## src/rtl/brisc_pkg.sv

```systemverilog
// Shared brisc pipeline types: widths, fetch FSM states and the IF/ID slot.
package brisc_pkg;

    localparam int                 PC_BITS    = 32;
    localparam int                 INSTR_BITS = 32;
    localparam logic [PC_BITS-1:0] RESET_PC   = 32'h0000_1000;

    typedef enum logic [1:0] {
        IDLE,
        WAIT,
        DISCARD,
        HALT
    } fetch_state_e;

    typedef struct packed {
        logic                  valid;
        logic [INSTR_BITS-1:0] instr;
        logic [PC_BITS-1:0]    pc;
        logic [PC_BITS-1:0]    pc_next;
        logic                  xcpt;
    } if_id_t;

    // Builds a live IF/ID slot; pc_next is always derived here so it can never drift from pc.
    function automatic if_id_t make_slot(input logic [INSTR_BITS-1:0] instr,
                                         input logic [PC_BITS-1:0]    pc,
                                         input logic                  xcpt);
        if_id_t s;
        s.valid   = 1'b1;
        s.instr   = instr;
        s.pc      = pc;
        s.pc_next = pc + PC_BITS'(4);
        s.xcpt    = xcpt;
        return s;
    endfunction

endpackage

```

## src/rtl/fetch_skid_buf.sv

```systemverilog
// One-entry skid buffer that parks an icache response arriving while decode is stalled.
module fetch_skid_buf
    import brisc_pkg::*;
(
    input  logic   clk,
    input  logic   rst_n,
    input  logic   push_i,
    input  logic   pop_i,
    input  logic   clear_i,
    input  if_id_t data_i,
    output logic   valid_o,
    output if_id_t data_o
);

    logic   valid_q;
    if_id_t data_q;

    always_ff @(posedge clk) begin
        if (!rst_n || clear_i) begin
            valid_q <= 1'b0;
        end else if (push_i) begin
            valid_q <= 1'b1;
        end else if (pop_i) begin
            valid_q <= 1'b0;
        end
    end

    // NOTE: payload is deliberately not reset; it is only ever read while valid_q is set.
    always_ff @(posedge clk) begin
        if (push_i) begin
            data_q <= data_i;
        end
    end

    assign valid_o = valid_q;
    assign data_o  = data_q;

endmodule

```

## src/rtl/fetch_stage.sv

```systemverilog
// brisc IF stage: owns the PC, issues icache requests and drives the IF/ID register.
module fetch_stage
    import brisc_pkg::*;
(
    input  logic                  clk,
    input  logic                  rst_n,
    input  logic                  stall_i,
    input  logic                  redirect_i,
    input  logic [PC_BITS-1:0]    redirect_pc_i,
    output logic                  ic_req_valid_o,
    output logic [PC_BITS-1:0]    ic_req_addr_o,
    input  logic                  ic_resp_valid_i,
    input  logic [INSTR_BITS-1:0] ic_resp_instr_i,
    output logic                  if_id_valid_o,
    output logic [INSTR_BITS-1:0] if_id_instr_o,
    output logic [PC_BITS-1:0]    if_id_pc_o,
    output logic [PC_BITS-1:0]    if_id_pc_next_o,
    output logic                  if_id_xcpt_o
);

    fetch_state_e       state_q, state_d;
    logic [PC_BITS-1:0] pc_q, pc_d;
    logic [PC_BITS-1:0] req_pc_q, req_pc_d;
    if_id_t             if_id_q, if_id_d;
    logic               halt_pend_q, halt_pend_d;

    logic   misaligned, outstanding, resp_wait, issue;
    logic   buf_push, buf_pop, buf_valid;
    if_id_t resp_slot, buf_data;

    fetch_skid_buf u_skid (
        .clk     (clk),
        .rst_n   (rst_n),
        .push_i  (buf_push),
        .pop_i   (buf_pop),
        .clear_i (redirect_i),
        .data_i  (resp_slot),
        .valid_o (buf_valid),
        .data_o  (buf_data)
    );

    always_comb begin
        misaligned  = redirect_pc_i[1:0] != 2'b00;
        resp_wait   = (state_q == WAIT) && ic_resp_valid_i;
        // A request is still in flight after this cycle unless its response lands now.
        outstanding = ((state_q == WAIT) || (state_q == DISCARD)) && !ic_resp_valid_i;
        issue       = !stall_i && !redirect_i && ((state_q == IDLE) || resp_wait);
        resp_slot   = make_slot(ic_resp_instr_i, req_pc_q, 1'b0);
        buf_push    = !redirect_i && resp_wait && stall_i;
        buf_pop     = !redirect_i && !stall_i && buf_valid;
    end

    // NOTE: every next-state variable gets its hold value first, so no path can infer a latch.
    always_comb begin
        state_d     = state_q;
        pc_d        = pc_q;
        req_pc_d    = req_pc_q;
        if_id_d     = if_id_q;
        halt_pend_d = halt_pend_q;

        if (redirect_i) begin
            pc_d        = redirect_pc_i;
            if_id_d     = misaligned ? make_slot('0, redirect_pc_i, 1'b1) : '0;
            halt_pend_d = misaligned && outstanding;
            if (outstanding) begin
                state_d = DISCARD;
            end else begin
                state_d = misaligned ? HALT : IDLE;
            end
        end else begin
            if (!stall_i) begin
                if (buf_valid) begin
                    if_id_d = buf_data;
                end else if (resp_wait) begin
                    if_id_d = resp_slot;
                end else begin
                    if_id_d = '0;
                end
            end

            if (issue) begin
                pc_d     = pc_q + PC_BITS'(4);
                req_pc_d = pc_q;
            end

            unique case (state_q)
                IDLE:    if (issue) state_d = WAIT;
                WAIT:    if (ic_resp_valid_i) state_d = issue ? WAIT : IDLE;
                DISCARD: if (ic_resp_valid_i) state_d = halt_pend_q ? HALT : IDLE;
                HALT:    state_d = HALT;
                default: state_d = IDLE;
            endcase
        end
    end

    // NOTE: sequential state uses non-blocking assignments so all registers update together.
    always_ff @(posedge clk) begin
        if (!rst_n) begin
            state_q     <= IDLE;
            pc_q        <= RESET_PC;
            req_pc_q    <= '0;
            if_id_q     <= '0;
            halt_pend_q <= 1'b0;
        end else begin
            state_q     <= state_d;
            pc_q        <= pc_d;
            req_pc_q    <= req_pc_d;
            if_id_q     <= if_id_d;
            halt_pend_q <= halt_pend_d;
        end
    end

    // The request strobe is combinational so a hit can re-issue in its response cycle.
    assign ic_req_valid_o  = issue && rst_n;
    assign ic_req_addr_o   = ic_req_valid_o ? pc_q : '0;
    assign if_id_valid_o   = if_id_q.valid;
    assign if_id_instr_o   = if_id_q.instr;
    assign if_id_pc_o      = if_id_q.pc;
    assign if_id_pc_next_o = if_id_q.pc_next;
    assign if_id_xcpt_o    = if_id_q.xcpt;

endmodule
```

## config.mk

```make
export PLATFORM = ihp-sg13g2
export DESIGN_NAME = fetch_stage
export DESIGN_NICKNAME = d
export VERILOG_FILES = /design/src/rtl/brisc_pkg.sv /design/src/rtl/fetch_skid_buf.sv /design/src/rtl/fetch_stage.sv
export SDC_FILE = /design/constraint.sdc
export NUM_CORES = 1
export LEC_CHECK = 0
export ABC_AREA = 1
export BUFFER_PORTS_ARGS = -buffer_cell sg13g2_buf_1
export CAP_MARGIN = 25
export CORE_UTILIZATION = 30
export CTS_BUF_LIST = sg13g2_buf_4
export DETAILED_ROUTE_END_ITERATION = 6
export HOLD_SLACK_MARGIN = 0.02
export SYNTH_ARGS = -nofsm -noshare
export SYNTH_HDL_FRONTEND = slang
export SYNTH_SLANG_ARGS = --single-unit
```

## constraint.sdc

```tcl
create_clock -name clk -period 6.2 [get_ports clk]
set_clock_uncertainty 0.2 [all_clocks]
set_input_delay 0.31 -clock clk [delete_from_list [all_inputs] [get_ports clk]]
set_output_delay 0.31 -clock clk [all_outputs]
set_load 0.02 [all_outputs]
```

Word level (Yosys, flattened, before mapping)

Index checks and enable logic that the tools add are counted.

Add/subtract/negate cells: 3
Equal/unequal tests: 7
Mux-type cells: 19
Bitwise logic cells: 1
Reduce and logical (&&, ||, !) cells: 22

Operator list:

| kind                                          | number |
|---|---|
| 2-to-1 mux 98 bit                             | 5 |
| adder 32 x 3 -> 32 bit, second input constant | 3 |
| 2-to-1 mux 32 bit                             | 3 |
| 2-to-1 mux 2 bit                              | 7 |
| logical AND 1 bit                             | 9 |
| != test 3 bit, second input constant          | 3 |
| case mux 2 bit (4 select lines)               | 1 |
| nonzero test 2 bit                            | 3 |
| == test 2 bit, second input constant          | 2 |
| logical NOT 1 bit                             | 4 |
| logical OR 1 bit                              | 3 |
| 2-to-1 mux 1 bit                              | 3 |
| AND reduction 3 bit                           | 1 |
| == test 2 x 1 -> 1 bit, second input constant | 1 |
| logical NOT 2 bit                             | 1 |
| != test 2 x 1 -> 1 bit, second input constant | 1 |
| AND reduction 2 bit                           | 1 |
| inverter 1 bit                                | 1 |

Bits in registers: 262
Output and inout bits: 131
Logic and storage cells: 65

Depth between registers and ports, before layout

Gate-level depths: netlist (run 1).

Depth in word-level cells: 8
Mapped depth: 25
Gate-level depth less buffers: 24

Modules after synthesis

Synthesis (run 1) repeated with hierarchy kept, for this count alone.

Cells, all modules: 1,562
Area, all modules: 24,228.9 um^2

Modules (own cells, without submodules):

| module         | instances | cells each | area an instance (um^2) | seq. area each (um^2) |
|---|---|---|---|---|
| fetch_stage    | 1         | 1,141      | 16,748.2                | 8,083.2 |
| fetch_skid_buf | 1         | 421        | 7,480.8                 | 4,849.9 |

Least setup slack after synthesis (run 1)

Ideal clock, no wire load.

Kind: input -> register
Start point: input port redirect_pc_i[2]
End point: register if_id_q, in the netlist if_id_pc_next_o[30]
Library setup time: 0.124 ns
Arrival: 2.362 ns
Slack: 3.514 ns
Stages: 25
Buffers on the path: 1
Cells stage by stage: buf_8 nand3_1 nor2b_2 nand2_2 nor2b_2 nand2_2 nor2b_2 nand2_2 nor2b_2 nand2_2 nor2b_2 nand2_2 nor3_2 nand2_2 nor2b_2 nand2_2 nor2b_2 nand4_1 nor3_2 nand2_2 nor2_2 nand2_2 a21oi_2 nand2_1 a21oi_1

Cells in the longest elaborated chain, start to end: 3

RTL lines:

| what                   | line               | source |
|---|---|---|
| start: declaration     | fetch_stage.sv:9   | `input logic [PC_BITS-1:0] redirect_pc_i,` |
| adder 32 x 3 -> 32 bit | brisc_pkg.sv:31    | `s.pc_next = pc + PC_BITS'(4);` |
| 2-to-1 mux 98 bit      | fetch_stage.sv:63  | `if_id_d = misaligned ? make_slot('0, redirect_pc_i, 1'b1) : '0;` |
| 2-to-1 mux 98 bit      | fetch_stage.sv:61  | `if (redirect_i) begin` |
| end signal: assignment | fetch_stage.sv:108 | `if_id_q <= if_id_d;` |
| end: declaration       | fetch_stage.sv:24  | `if_id_t if_id_q, if_id_d;` |

Every way passes these cells.
A chain may end at the register's enable or synchronous reset.

Worst setup path in the final report (run 1)

Ends and elaborated chain as after synthesis.

==> key figures, run 1 <==
Status
  – Run status: completed

STA
  – RSZ-0062 raised after global routing: false
  – Final worst slack: 2.960 ns
  – Final Cycle Share: 0.5227
  – Minimum clock period: 3.240 ns
  – Slew margin rel.: 0.7624
  – Max Slew Vio Count: 0
  – Fmax achieved: 308.6 MHz
  – Setup violations, final: 0
  – Hold Vio Cnt, Final: 0
  – Worst Tran Pin Value: 0.5957 ns
  – Max-fanout violation count: 0
  – TNS Setup: 0 ns

Synthesis
  – Register area share after synthesis: 0.5395
  – Yosys reg bits: 258
  – Yosys warns: 1
  – Largest cells by area after synthesis: dfrbpq_1, a21oi_1, a22oi_1
  – Ys flop type: dfrbpq_1
  – Top-area cell type share of the netlist area: 0.5395
  – Syn Area/Cell: 16.47 µm²
  – Count of cell types in the netlist: 29
  – Post-synth top area cell: dfrbpq_1
  – Mapped Area: 0.02343 mm²
  – Mapped Cells: 1,423

Placed design
  – PortBufs: 199
  – GPL Wtd Cong: 0.5077
  – Post-detail-place hpwl: 46.25 mm
  – DP Worst Slack: 2.951 ns

Detailed routing
  – Drt first-iter violations: 799
  – Metal4 WL: 1.287 mm
  – Final wirelength: 58.65 mm
  – Uppermost routed layer: Metal4
  – Routed WL per cell: 28.40 µm
  – Initial DRT Pass Iterations: 5
  – Vias: 11,840
  – DRT Metal2 WL: 30.02 mm
  – Metal3 Wirelength: 27.35 mm
  – Routed Antenna Nets: 0
  – Post-route DRC: 0
  – Via density: 5.733

Cells and area
  – Most frequent cells in the layout: buf_1, dfrbpq_1, tiehi
  – Area Growth Syn to Fin: 24.23%
  – Multi-input combinational cell area: 0.009371 mm²
  – Post-layout nets: 2,099
  – FILL cells: 4,864
  – Layout cell share with drive strength beyond 1: 0.05569
  – Commonest non-fill, non-tap cell in the layout: buf_1
  – Sequential Area: 0.01264 mm²
  – # diodes: 0

Clock tree
  – CTS Buffer Depth: 3
  – CTS tree: done
  – H-tree lvl count: 3
  – Clk Latency, worst-skew pair: 0.43 ns
  – Sinks on Clock Net: 258
  – Clock root cell: buf_4
  – TritonCTS Buffers: 58
  – Worst-path clk slew: 0.05 ns
  – Post-CTS Setup Bufs: 0
  – Resized cells post-CTS: 0

Worst setup path
  – Worst Path Class, Setup: in -> reg
  – Crit path buffers/inverters: 2
  – Max stage delay on crit path: 0.36 ns
  – Setup crit start: redirect_pc_i[2]
  – Startpoint Class: input port
  – CP top delay family: simple AND/OR/NAND/NOR gates
  – Critical path peak fanout: 6
  – Critical Path End Type: flop
  – CP required: 6.32 ns
  – CP max-delay cell: dlygate4sd3_1
  – Cell mode on critical path: nand2_2
  – Arrival time at the worst endpoint: 3.36 ns
  – FF-to-FF Start: req_pc_q[2]

Min path
  – Worst Hold Class: in -> reg
  – Worst hold start: stall_i

Floorplanning
  – I/O pins: 200
  – Full die area: 0.09890 mm²
  – # rows: 73
  – Die Ht: 314.5 µm
  – Core Area: 0.07695 mm²
  – Tap cells: 0
  – Initial Utilization: 0.3045
  – Die W: 314.5 µm

Global route
  – Remaining global-route overflow: 0
  – Largest net degree at the start of global routing: 9
  – First-pass GRT wire length: 87.49 mm
  – Initial antenna violation count: 0
  – Overall Global Routing Usage: 0.07614
  – Vias in the first global route: 12,050

Pwr
  – Pleak: 3108 nW
  – VDD IR max: 3.188 mV
  – Pwr dens: 130.9 mW/mm²
  – Power, Total: 3.810 mW

Run
  – Max_cap viols: 0
repair_timing:
item	4_1_cts	5_1_grt
hold buffers	66	1
endpoints found under the hold margin	124	1
endpoints found under the setup margin	0	0
cells in the mapped netlist, types with 2 or more instances:
library cell / number
nand2b_2: 2
buf_1: 104
nand4_1: 8
nor3_1: 26
nand2b_1: 39
a22oi_1: 112
nand2_1: 94
nand3_1: 75
nor3_2: 11
nand2_2: 15
dfrbpq_1: 258
a21oi_1: 188
a21o_1: 35
a21oi_2: 2
inv_1: 111
mux2_1: 58
nor2b_2: 7
buf_8: 2
o21ai_1: 93
xnor2_1: 25
nor2b_1: 6
a221oi_1: 6
nor2_2: 4
nor2_1: 137
area by class of cell:
class | count | share of cell area
Sequential cell | 258 | 0.4342
Multi-Input combinational cell | 946 | 0.3219
Inverter | 111 | 0.02076
Timing Repair Buffer | 397 | 0.1199
Clock buffer | 65 | 0.03241
Clock inverter | 30 | 0.006545
Tie cell | 258 | 0.06432
through the flow:
stage                     instances  area [µm²]    util  hold WS, ns
after floorplan                1680       25300       -      0.06811
after global placement         1903       26880  0.3493      0.08129
after detailed placement       1903       26880  0.3493      0.09466
after CTS                      2064       29090  0.3781      0.02117
after global routing           2065       29110  0.3783      0.05878
final                          2065       29110  0.3783      0.06815
layer usage:
metal   up-vias  track usage
Metal3      225       0.1259
Metal4        0    0.0003452
Metal2     5504       0.1834
Metal1     6110            -
Metal5        -            0
logic make-up after synthesis:
logic type,Yosys count,synth area share
AOI/OAI and AO/OA,436,0.1846
buffers and inverters,218,0.06041
xor gates and xnor gates,26,0.01611
other,1,0.0003098
DFF,258,0.5395
and+or+nand+nor,426,0.1542
muxes,58,0.04492
flip-flops by register name, indices dropped and copies added (netlist names):
register,count
u_skid.data_o,94
if_id_instr_o,32
if_id_pc_o,32
pc_q,32
req_pc_q,32
if_id_pc_next_o,30
state_q,2
halt_pend_q,1
if_id_valid_o,1
if_id_xcpt_o,1
u_skid.valid_o,1
power by group:
part	internal, mW	switching, mW
logic	0.148	0.213
clock network	0.403	0.446
registers	2.52	0.0710
worst register-to-register path, stage by stage (launching register included):
cell	delay (ns)
dfrbpq_1	0.23
nand2_1	0.11
nor2_2	0.08
nand2_1	0.11
nor2_2	0.11
nand3_1	0.15
nor2_1	0.16
nand2_2	0.11
nor2_1	0.10
nand3_1	0.21
nor3_2	0.17
nand4_1	0.29
nor3_2	0.17
nand4_1	0.26
nor3_2	0.20
nand2_1	0.10
xnor2_1	0.11
nand2_1	0.07
nand2_1	0.04
nand2_1	0.05
a21oi_1	0.07
worst paths after layout:
check                             end  slack (ns)  cells past startpoint
setup / recovery  if_id_pc_next_o[30]        2.96                     26
hold / removal    if_id_pc_next_o[30]        0.07                      5
setup reg to reg  if_id_pc_next_o[30]        3.00                     20
hold reg to reg      u_skid.data_o[6]        0.11                      2
(Power assumes the default switching activity.)
==> run 2: changes to the inputs <==
Clock period 6.2 ns to 3.4 ns, I/O delays scaled along.
==> key figures, run 2 (synthesis results as in run 1) <==
Clock tree
  – Resized cells post-CTS: 0 (unchanged)
  – CTS Buffer Depth: 3 (unchanged)
  – TritonCTS Buffers: 57 (-1.7%)
  – Sinks on Clock Net: 258 (unchanged)
  – Worst-path clk slew: 0.05 ns (about the same)
  – CTS tree: done
  – Clk Latency, worst-skew pair: 0.42 ns (about the same)
  – H-tree lvl count: 3 (unchanged)
  – Clock root cell: buf_4

Detailed routing
  – Routed WL per cell: 28.57 µm (+0.57%)
  – Routed Antenna Nets: 0 (unchanged)
  – Initial DRT Pass Iterations: 5 (unchanged)
  – Via density: 5.703 (-0.52%)
  – Final wirelength: 59.30 mm (+1.1%)
  – Drt first-iter violations: 702 (-12%)
  – Vias: 11,840 (+0.0084%)
  – Post-route DRC: 0 (unchanged)

Worst setup path
  – Critical path depth: 27 (+3.8%)
  – Max stage delay on crit path: 0.36 ns (about the same)
  – CP top delay family: simple AND/OR/NAND/NOR gates
  – Crit path buffers/inverters: 3 (+1)
  – Startpoint Class: input port
  – Cell mode on critical path: nand2_2
  – Worst Path Class, Setup: in -> reg
  – CP max-delay cell: dlygate4sd3_1
  – Cells on worst reg2reg path: 22 (+10%)
  – CP required: 3.49 ns (-2.83 ns)
  – Critical path peak fanout: 6 (unchanged)
  – Arrival time at the worst endpoint: 3.18 ns (-0.18 ns)
  – Critical Path End Type: flop

Cells and area
  – Commonest non-fill, non-tap cell in the layout: buf_1
  – Sequential Area: 0.01264 mm² (unchanged)
  – Final Non-Filler Cells: 2,076 (+0.53%)
  – Max FFs per register: 94 (unchanged)
  – Multi-input combinational cell area: 0.009371 mm² (unchanged)
  – Post-layout util: 0.3791 (+0.0008490)
  – FILL cells: 4,862 (-0.041%)
  – Layout cell share with drive strength beyond 1: 0.05491 (-0.0007768)
  – Post-layout nets: 2,120 (+1.0%)
  – Area Growth Syn to Fin: 24.51%
  – Most frequent cells in the layout: buf_1, dfrbpq_1, tiehi
  – # diodes: 0 (unchanged)

Pwr
  – Power, Total: 6.821 mW (+79%)
  – Pwr dens: 233.8 mW/mm² (+79%)
  – VDD IR max: 4.764 mV (+49%)
  – Pleak: 3102 nW (-0.19%)

Status
  – Run status: completed

Floorplanning
  – # rows: 73 (unchanged)
  – I/O pins: 200 (unchanged)
  – Core Area: 0.07695 mm² (unchanged)
  – Tap cells: 0 (unchanged)
  – Initial Utilization: 0.3045 (unchanged)
  – Die W: 314.5 µm (unchanged)
  – Die Ht: 314.5 µm (unchanged)
  – Full die area: 0.09890 mm² (unchanged)

STA
  – Final Cycle Share: 0.9089
  – Fmax achieved: 323.6 MHz
  – Setup violations, final: 0 (unchanged)
  – Worst Tran Pin Value: 0.6045 ns (+0.008738 ns)
  – Hold Vio Cnt, Final: 0 (unchanged)
  – Slew margin rel.: 0.7589 (-0.003484)
  – Max-fanout violation count: 0 (unchanged)
  – Max Slew Vio Count: 0 (unchanged)
  – Minimum clock period: 3.090 ns

Global route
  – GRT busiest layer: Metal2
  – Largest net degree at the start of global routing: 9 (unchanged)
  – Metal3 usage: 0.1298 (+0.003910)
  – Metal4 Usage GRT: 0.001424 (+0.001079)
  – Initial antenna violation count: 0 (unchanged)
  – GR Util Metal2: 0.1842 (+0.0007767)
  – First-pass GRT wire length: 88.96 mm (+1.7%)
  – Overall Global Routing Usage: 0.07765 (+0.001508)
  – Remaining global-route overflow: 0 (unchanged)
  – Vias in the first global route: 12,220 (+1.4%)

Placed design
  – PortBufs: 199 (unchanged)
  – Post-detail-place hpwl: 46.83 mm (+1.3%)
  – GPL Wtd Cong: 0.5100 (+0.45%)
  – Placed cell count: 1,914 (+0.58%)

Min path
  – Worst Hold Class: in -> reg
  – Hold depth: 4 (-1)

Run
  – Max_cap viols: 0 (unchanged)
## run 2: timing repair
| item | 4_1_cts | 5_1_grt |
|---|---|---|
| hold buffers | 70 | 0 |
| hold endpoints to repair | 157 | 0 |
| endpoints found under the setup margin | 0 | 6 |
| setup buffers | 0 | 8 |
## run 2: metal layers
layer / wire, µm / vias to the layer above
Metal1: - / 6137
Metal2: 30190 / 5440
Metal3: 27450 / 261
Metal4: 1664 / 2
Metal5: 2 / -
## run 2: final timing paths
check / endpoint / slack, ns / from
min reg2reg: u_skid.data_o[3] / 0.10 / u_skid.data_o[3]
max: if_id_pc_next_o[30] / 0.31 / redirect_pc_i[2]
max reg2reg: if_id_pc_next_o[30] / 0.33 / req_pc_q[3]
min: pc_q[1] / 0.04 / redirect_i
## run 2: power breakdown
group          internal [mW]  switching [mW]
clock network          0.644           0.777
logic                  0.274           0.388
registers               4.61           0.130
## run 2: final cells by class
cell class	count	share of cell area
clock buffers	57	0.02836
clock inverters	27	0.005597
inverters	111	0.02071
multi-input cells	946	0.3212
flip-flops and latches	258	0.4332
tie cells	258	0.06418
repair buffers	419	0.1267
## run 2: through the flow
step | setup TNS (ns) | area (µm²) | worst slack, ns | hold slack [ns]
final | 0 | 29180 | 0.3096 | 0.04077
after global routing | -0.005431 | 29180 | -0.002927 | 0.02889
after CTS | 0 | 29100 | 0.2463 | 0.02377
after detailed placement | 0 | 26970 | 0.2430 | 0.08379
after global placement | 0 | 26970 | 0.3157 | 0.08321
after floorplan | 0 | 25300 | 0.8201 | 0.06811
## run 2: worst reg2reg max path, stage by stage (launching register included)
cell,delay [ns]
dfrbpq_1,0.23
nand2_1,0.14
nor2_2,0.09
nand2_1,0.12
nor2_2,0.10
nand3_1,0.16
nor2_1,0.16
nand2_2,0.10
nor2_1,0.10
nand3_1,0.11
buf_4,0.10
nor3_2,0.13
nand4_1,0.22
nor3_2,0.16
nand4_1,0.13
buf_2,0.11
nor3_2,0.14
nand2_1,0.09
xnor2_1,0.11
nand2_1,0.07
nand2_1,0.05
nand2_1,0.05
a21oi_1,0.08
==> run 3: changes to the inputs <==
Settings changed: GPL_TIMING_DRIVEN set to 0.
==> key figures, run 3 (synthesis results as in run 1) <==
Status
  – Run status: completed

STA
  – TNS Setup: 0 ns (unchanged)
  – Max Slew Vio Count: 0 (unchanged)
  – RSZ-0062 raised after global routing: true
  – Slew margin rel.: 0.8554 (+0.09645)
  – Max-fanout violation count: 0 (unchanged)
  – Final worst slack: 0.1820 ns (-0.1276 ns)
  – Fmax achieved: 310.8 MHz (-4.0%)
  – Final Cycle Share: 0.9465 (+0.03753)
  – Worst Tran Pin Value: 0.3626 ns (-0.2418 ns)
  – Hold Vio Cnt, Final: 0 (unchanged)
  – Minimum clock period: 3.218 ns (+0.1276 ns)
  – Setup violations, final: 0 (unchanged)

Worst setup path
  – Cells on worst reg2reg path: 22 (unchanged)
  – Critical path peak fanout: 5 (-1)
  – FF-to-FF Start: req_pc_q[3]
  – Max stage delay on crit path: 0.37 ns (about the same)
  – Critical Path End Type: flop
  – Arrival time at the worst endpoint: 3.30 ns (+0.12 ns)
  – Cell mode on critical path: nand2_2
  – CP required: 3.48 ns (about the same)
  – CP max-delay cell: dlygate4sd3_1
  – Worst Path Class, Setup: in -> reg
  – Startpoint Class: input port
  – Crit Reg-Reg Endpoint: if_id_pc_next_o[30]
  – Register-to-register setup slack: 0.21 ns (-0.12 ns)

Detailed routing
  – Initial DRT Pass Iterations: 5 (unchanged)
  – Post-route DRC: 0 (unchanged)
  – Drt first-iter violations: 852 (+21%)
  – Via density: 5.897 (+3.4%)
  – Final wirelength: 71.18 mm (+20%)
  – Routed WL per cell: 33.19 µm (+16%)
  – Routed Antenna Nets: 0 (unchanged)
  – Vias: 12,650 (+6.8%)

Floorplanning
  – I/O pins: 200 (unchanged)
  – # rows: 73 (unchanged)
  – Core Area: 0.07695 mm² (unchanged)
  – Die Ht: 314.5 µm (unchanged)
  – Initial Utilization: 0.3045 (unchanged)
  – Full die area: 0.09890 mm² (unchanged)
  – Tap cells: 0 (unchanged)
  – Die W: 314.5 µm (unchanged)

Pwr
  – Internal: 5.623 mW (+1.8%)
  – Switching power: 1.385 mW (+6.9%)
  – Clk pwr share: 0.221 (+0.012)
  – Pwr dens: 235.5 mW/mm² (+0.75%)
  – VDD IR max: 4.433 mV (-6.9%)
  – Sequential share of power: 0.675 (-0.019)
  – Comb pwr share: 0.104 (+0.007)
  – Power, Total: 7.011 mW (+2.8%)
  – Pleak: 3067 nW (-1.1%)
  – Sw Ratio: 0.1975 (+0.007689)

Min path
  – WHS Endpoint: u_skid.data_o[3]
  – Worst hold start: u_skid.data_o[3]
  – Worst Hold Class: reg -> reg
  – Hold depth: 2 (-2)

Clock tree
  – Sinks on Clock Net: 258 (unchanged)
  – Clock root cell: buf_4
  – CTS Buffer Depth: 3 (unchanged)
  – Worst-path clk slew: 0.04 ns (about the same)
  – Clk Latency, worst-skew pair: 0.42 ns (about the same)
  – TritonCTS Buffers: 58 (+1.8%)
  – H-tree lvl count: 3 (unchanged)
  – CTS tree: done

Placed design
  – DP Area: 0.02740 mm² (+1.6%)
  – PortBufs: 195 (-2.0%)
  – DP Worst Slack: -0.08860 ns (-0.3316 ns)
  – Post-detail-place hpwl: 57.82 mm (+23%)
  – Placed cell count: 1,969 (+2.9%)
  – GPL Wtd Cong: 0.5078 (-0.43%)

Cells and area
  – Post-layout nets: 2,179 (+2.8%)
  – Max FFs per register: 94 (unchanged)
  – Most frequent cells in the layout: buf_1, tiehi, dfrbpq_1
  – # diodes: 0 (unchanged)
  – Final Non-Filler Cells: 2,145 (+3.3%)
  – Final Instance Area: 0.02976 mm² (+2.0%)
  – Area Growth Syn to Fin: 27.02%
  – Layout cell share with drive strength beyond 1: 0.05874 (+0.003828)
  – FILL cells: 4,856 (-0.12%)
  – Commonest non-fill, non-tap cell in the layout: buf_1

Global route
  – Initial antenna violation count: 0 (unchanged)
  – First-pass GRT wire length: 100.7 mm (+13%)
  – Overall Global Routing Usage: 0.09212 (+0.01447)
  – Largest net degree at the start of global routing: 9 (unchanged)
  – Vias in the first global route: 12,540 (+2.6%)
  – Remaining global-route overflow: 0 (unchanged)

Run
  – Max_cap viols: 0 (unchanged)
[run 3: layer usage]
layer	wire, µm	global-route usage
Metal5	166	0.0006637
Metal4	3492	0.003668
Metal3	32760	0.1526
Metal2	34760	0.2175
[run 3: cell type report]
class,instances,area (µm²),share of cell area
tie,258,1872,0.06291
multi-input combinational,946,9379,0.3151
clock inverter,30,188.7,0.006340
timing repair buffer,370,3324,0.1117
buffer,107,811.0,0.02725
clock buffer,65,943.5,0.03170
inverter,111,604.2,0.02030
sequential,258,12640,0.4247
[run 3: critical path: cells and delay by family]
kind	cells	cell delay, ns
buffers and inverters	3	0.66
AO/OA/AOI/OAI	2	0.14
AND/OR/NAND/NOR	22	2.34
[run 3: worst max-delay path by stage]
stage	startpoint	to	slack, ns	depth (start not counted)
floorplan	req_pc_q[3]	if_id_pc_next_o[30]	0.82	20
global placement	req_pc_q[2]	if_id_pc_next_o[30]	0.002	20
detailed placement	req_pc_q[3]	if_id_pc_next_o[30]	-0.09	20
global route	redirect_pc_i[3]	if_id_pc_next_o[30]	-0.05	27
finish	redirect_pc_i[3]	if_id_pc_next_o[30]	0.18	27
CTS	req_pc_q[3]	if_id_pc_next_o[30]	0.02	21
[run 3: timing repair]
item / 4_1_cts / 5_1_grt
gates cloned: 0 / 0
pin swaps: 1 / 7
endpoints found under the setup margin: 5 / 10
gates resized for setup: 0 / 3
hold buffers: 69 / 0
setup buffers: 2 / 10
endpoints found under the hold margin: 158 / 0
[run 3: power groups by stage]
| stage | registers [mW] | logic, mW | clock network [mW] |
|---|---|---|---|
| 5_1_grt | 4.75 | 0.802 | 1.68 |
| 2_1_floorplan | 4.78 | 0.381 | 0 |
| 3_5_place_dp | 4.79 | 0.664 | 0 |
| 4_1_cts | 4.73 | 0.722 | 1.55 |
| 6_report | 4.73 | 0.727 | 1.55 |
| 3_3_place_gp | 4.77 | 0.614 | 0 |
[run 3: metrics by stage]
stage / hold slack (ns) / util
floorplan: 0.06811 / -
global placement: 0.07968 / 0.3471
detailed placement: 0.09082 / 0.3560
CTS: 0.1044 / 0.3856
global route: 0.09114 / 0.3868
finish: 0.1056 / 0.3868
